$ cat src/rtl/fifo_sync_param.sv
// Parametrised single-clock FIFO with occupancy count, programmable almost-full/almost-empty
// thresholds and an optional first-word-fall-through read port.
module fifo_sync_param #(
  parameter int unsigned FIFO_WIDTH = 16,
  parameter int unsigned FIFO_DEPTH = 8,
  parameter int unsigned AF_LEVEL   = FIFO_DEPTH - 1,
  parameter int unsigned AE_LEVEL   = 1,
  parameter bit          FWFT       = 1'b0
) (
  input  logic                               clk,
  input  logic                               rst_n,
  input  logic [FIFO_WIDTH-1:0]              data_in,
  input  logic                               wr_en,
  input  logic                               rd_en,
  output logic [FIFO_WIDTH-1:0]              data_out,
  output logic                               wr_ack,
  output logic                               overflow,
  output logic                               underflow,
  output logic [$clog2(FIFO_DEPTH+1)-1:0]    count,
  output logic                               full,
  output logic                               almostfull,
  output logic                               half_full,
  output logic                               almostempty,
  output logic                               empty
);

  localparam int unsigned CW = $clog2(FIFO_DEPTH + 1);
  localparam int unsigned PW = $clog2(FIFO_DEPTH);

  logic [FIFO_WIDTH-1:0] mem [FIFO_DEPTH];
  logic [PW-1:0]         wr_ptr;
  logic [PW-1:0]         rd_ptr;
  logic [FIFO_WIDTH-1:0] data_q;
  logic [FIFO_WIDTH-1:0] head_c;
  logic                  rd_acc;
  logic                  wr_acc;

  // Pointers wrap explicitly so any depth works, not just powers of two.
  function automatic logic [PW-1:0] ptr_inc(input logic [PW-1:0] p);
    return (p == PW'(FIFO_DEPTH - 1)) ? '0 : p + PW'(1);
  endfunction

  // A full FIFO still takes a write when the head is popped in the same cycle.
  always_comb begin
    rd_acc = rd_en && !empty;
    wr_acc = wr_en && (!full || rd_acc);
    head_c = mem[rd_ptr];
  end

  always_comb begin
    full        = (count == CW'(FIFO_DEPTH));
    empty       = (count == '0);
    almostfull  = (count >= CW'(AF_LEVEL)) && !full;
    half_full   = (count >= CW'(FIFO_DEPTH / 2));
    almostempty = (count <= CW'(AE_LEVEL)) && !empty;
  end

  // Storage is not reset; writes are suppressed while reset is held.
  always_ff @(posedge clk) begin
    if (wr_acc && rst_n) begin
      mem[wr_ptr] <= data_in;
    end
  end

  always_ff @(posedge clk or negedge rst_n) begin
    if (!rst_n) begin
      wr_ptr    <= '0;
      rd_ptr    <= '0;
      count     <= '0;
      data_q    <= '0;
      wr_ack    <= 1'b0;
      overflow  <= 1'b0;
      underflow <= 1'b0;
    end else begin
      if (wr_acc) begin
        wr_ptr <= ptr_inc(wr_ptr);
      end
      if (rd_acc) begin
        rd_ptr <= ptr_inc(rd_ptr);
        data_q <= head_c;
      end
      count     <= count + CW'(wr_acc) - CW'(rd_acc);
      wr_ack    <= wr_acc;
      overflow  <= wr_en && !wr_acc;
      underflow <= rd_en && !rd_acc;
    end
  end

  // FWFT shows the head word live; when empty it falls back to the last popped word.
  if (FWFT) begin : g_fwft
    assign data_out = empty ? data_q : head_c;
  end else begin : g_std
    assign data_out = data_q;
  end

endmodule

$ cat config.mk
export PLATFORM = ihp-sg13g2
export DESIGN_NAME = fifo_sync_param
export DESIGN_NICKNAME = d
export VERILOG_FILES = /design/src/rtl/fifo_sync_param.sv
export SDC_FILE = /design/constraint.sdc
export NUM_CORES = 1
export LEC_CHECK = 0
export BUFFER_PORTS_ARGS = -buffer_cell sg13g2_buf_2
export CAP_MARGIN = 10
export CORE_MARGIN = 20
export CORE_UTILIZATION = 30
export DETAILED_ROUTE_END_ITERATION = 7
export PLACE_DENSITY = 0.53
export SKIP_LAST_GASP = 1
export SYNTH_ARGS = -nofsm -noshare
export SYNTH_HDL_FRONTEND = slang
export SYNTH_SLANG_ARGS = --single-unit
$ cat constraint.sdc
create_clock -name clk -period 1.36 [get_ports clk]
set_clock_uncertainty 0.2 [all_clocks]
set_input_delay 0.204 -clock clk [delete_from_list [all_inputs] [get_ports clk]]
set_output_delay 0.204 -clock clk [all_outputs]
set_load 0.02 [all_outputs]
==> impl_metrics.sql <==
INSERT INTO impl_metrics (metric_group, metric, value, unit) VALUES
('status', 'run_status', 'complete, but fails checks', ''),
('status', 'failed_checks', 'max-fanout violations, negative setup slack', ''),
('final_layout', 'finish.net_count', '925', ''),
('placement', 'post-place-cells', '798', ''),
('setup_path', 'rr_startpoint', 'count[2]', ''),
('synthesis', 'complex_gate_fraction_of_the_synthesized_area', '0.05985', ''),
('global_route', 'gr-usage-all-layers', '0.05077', ''),
('global_route', 'wire_length_of_the_first_global_routing_pass', '37.17', 'mm'),
('timing', 'timing.slew.headroom', '0.8729', ''),
('floorplanning', 'core.rowCount', '55', ''),
('floorplanning', 'tap-cell-count', '0', ''),
('setup_path', 'regToRegSetupSlack', '-90', 'ps'),
('timing', 'setup_viol', '131', ''),
('detailed_routing', 'routed-via-count', '4896', ''),
('timing', 'fanout_violations', '1', ''),
('floorplanning', 'die_area', '64490', 'sq um'),
('synthesis', 'post_synth.cell_area_avg', '23.24', 'sq um'),
('global_route', 'pin_count_of_the_biggest_net_entering_global_routing', '17', ''),
('clock_tree', 'tritoncts_buffer_count', '49', ''),
('clock_tree', 'cts_root_buffer', 'sg13g2_buf_8', ''),
('timing', 'rsz_0062_raised_after_global_routing', 'true', ''),
('clock_tree', 'clock_latency', '370', 'ps'),
('final_layout', 'area_growth', '30.86', '%'),
('synthesis', 'main_combinational_cell_family_by_area_after_synthesis', 'multiplexers', ''),
('setup_path', 'wp_data_required', '1410', 'ps'),
('setup_path', 'critical_path.max_fanout', '6', ''),
('power', 'power.density', '1169', 'nW/um^2'),
('synthesis', 'post_synth_mux_area_share', '0.2154', ''),
('setup_path', 'worst-r2r-cell-count', '13', ''),
('detailed_routing', 'drt-vias-per-instance', '5.398', ''),
('synthesis', 'synthXorXnorAreaFrac', '0.007399', ''),
('job', 'cap_viol_max_count', '0', ''),
('synthesis', 'yosys-top-cells-area', 'sg13g2_dfrbpq_1 56%, sg13g2_mux2_1 15%, sg13g2_o21ai_1 5.6%', ''),
('floorplanning', 'floorplan.initialDensity', '0.3093', ''),
('final_layout', 'final-instance-count-excl-fill', '907', ''),
('setup_path', 'start_kind', 'flop', ''),
('floorplanning', 'core', '44410', 'sq um'),
('synthesis', 'synth.yosys.seq_area_share', '0.5600', ''),
('detailed_routing', 'post-route-drc-count', '0', ''),
('final_layout', 'final_common_cell', 'sg13g2_dfrbpq_1', ''),
('timing', 'post-route-min-period', '1452', 'ps'),
('detailed_routing', 'detailedRoute.firstPassIterationCount', '4', ''),
('synthesis', 'synth_cell_area', '13730', 'sq um'),
('timing', 'post-route-period-util', '1.068', ''),
('timing', 'max_freq', '688.5', 'MHz'),
('timing', 'report.final.slew_viol_count', '0', ''),
('global_route', 'number_of_antenna_violations_at_the_first_check_in_global_routing', '0', ''),
('setup_path', 'crit-reg2reg-capture', 'count[3]', ''),
('timing', 'worst_slew_pin_slew', '318.6', 'ps'),
('placement', 'dpl.hpwl', '17.64', 'mm'),
('synthesis', 'netlist-cell-type-count', '32', ''),
('synthesis', 'yosys.area.top_type', 'sg13g2_dfrbpq_1', ''),
('setup_path', 'end_kind', 'flop', ''),
('power', 'vdd.ir_drop.worst', '0.02185', 'V'),
('clock_tree', 'cts-htree-levels', '5', ''),
('timing', 'final.setup.tns', '-5377', 'ps'),
('floorplanning', 'top_level_ports', '48', ''),
('clock_tree', 'tritoncts', 'built', ''),
('hold_path', 'holdCritPathClass', 'input port to asynchronous set/reset pin', ''),
('detailed_routing', 'wire_per_inst', '27.01', 'microns'),
('detailed_routing', 'drt-initial-drc-count', '149', ''),
('global_route', 'first_global_vias', '5233', ''),
('detailed_routing', 'totalWireLength', '24.49', 'mm'),
('synthesis', 'synth_warnings', '1', ''),
('detailed_routing', 'final_antenna_net_count', '0', ''),
('timing', 'timing.final.ws_setup', '-92.50', 'ps'),
('final_layout', 'layout.cells.most_common_list', '152 x sg13g2_dfrbpq_1, 128 x sg13g2_tiehi, 114 x sg13g2_mux2_1', ''),
('setup_path', 'cp.arrival', '1500', 'ps'),
('placement', 'gp_routability_congestion', '0.4676', ''),
('synthesis', 'synth.ff_latch_count', '157', ''),
('final_layout', 'antenna-diode-count', '0', '');
[repair_timing]
item                                    CTS  global route
endpoints found under the setup margin  137           149
setup buffers                            17            24
pin swaps                                 8             8
hold buffers                             18             0
endpoints found under the hold margin   131             0
gates resized for setup                  57            29
[per-layer routing]
metal	GRT usage	up-vias	routed length, microns
Metal5	0	-	0
Metal4	0	0	152
Metal3	0.08250	28	10730
Metal2	0.1250	2151	13610
Metal1	-	2717	-
[metrics by stage]
step / setup WS [ps] / cell area (sq um) / util
after floorplan: -13.13 / 14660 / -
after global placement: -243.0 / 15090 / 0.3398
after detailed placement: -253.2 / 15120 / 0.3405
after CTS: -98.48 / 17540 / 0.3950
after global routing: -174.4 / 17970 / 0.4047
final: -92.50 / 17970 / 0.4047
[worst max path at each step]
| stage | startpoint | to | slack, ps |
|---|---|---|---|
| after floorplan | count[3] | mem[0][10] | -10 |
| after global placement | rst_n | mem[5][15] | -240 |
| after detailed placement | rst_n | mem[5][15] | -250 |
| after CTS | count[2] | almostempty | -100 |
| after global routing | count[2] | count[3] | -170 |
| final | count[2] | count[3] | -90 |
[cells by family after synthesis]
group / Yosys count
AO/OA/AOI/OAI: 90
XOR/XNOR: 7
buffers and inverters: 67
flip-flops: 157
multiplexers: 144
other: 1
AND/OR/NAND/NOR: 125
[critical path, stage by stage (launching register included)]
cell	delay (ps)
sg13g2_dfrbpq_2	180
sg13g2_buf_4	90
sg13g2_buf_16	70
sg13g2_inv_8	20
sg13g2_nor2_2	80
sg13g2_buf_1	90
sg13g2_buf_1	70
sg13g2_buf_1	60
sg13g2_buf_1	70
sg13g2_buf_1	70
sg13g2_buf_1	60
sg13g2_buf_1	80
sg13g2_and4_1	160
sg13g2_nor3_1	40
[power by group]
part,internal (uW),total [uW],switching [uW]
logic,3540,5890,2350
registers,9290,10100,760
clock network,3500,5060,1560
[area by class of cell]
| type | instances | area (sq um) |
|---|---|---|
| multi-input combinational | 366 | 5060 |
| tie | 128 | 929.0 |
| clock inverter | 3 | 16.33 |
| sequential | 157 | 7700 |
| inverter | 5 | 52.62 |
| clock buffer | 50 | 1511 |
| fill | 2638 | 26440 |
| timing repair buffer | 198 | 2702 |
[cell usage after synthesis]
master	instances
sg13g2_inv_1	5
sg13g2_buf_2	16
sg13g2_buf_8	12
sg13g2_mux2_1	114
sg13g2_xnor2_1	7
sg13g2_o21ai_1	85
sg13g2_nand2b_2	1
sg13g2_nand4_1	8
sg13g2_tiehi	1
sg13g2_buf_1	23
sg13g2_nor2b_2	1
sg13g2_nand2b_1	66
sg13g2_nand2_1	20
sg13g2_nor2b_1	4
sg13g2_or2_1	1
sg13g2_buf_4	4
sg13g2_and2_1	6
sg13g2_a21oi_1	4
sg13g2_nor3_1	5
sg13g2_nand3_1	5
sg13g2_buf_16	7
sg13g2_nor2_1	2
sg13g2_and4_2	1
sg13g2_a221oi_1	1
sg13g2_nor4_2	1
sg13g2_mux2_2	14
sg13g2_or4_2	1
sg13g2_mux4_1	16
sg13g2_or2_2	1
sg13g2_dfrbpq_1	157
sg13g2_nand3b_1	1
sg13g2_and4_1	1
[registers in the layout, summed over array words and instances, names as in the netlist]
signal / flops
count: 4
underflow: 1
data_out: 16
rd_ptr: 3
wr_ptr: 3
mem: 128
wr_ack: 1
overflow: 1
No activity file was read; power rests on OpenSTA's default activity.
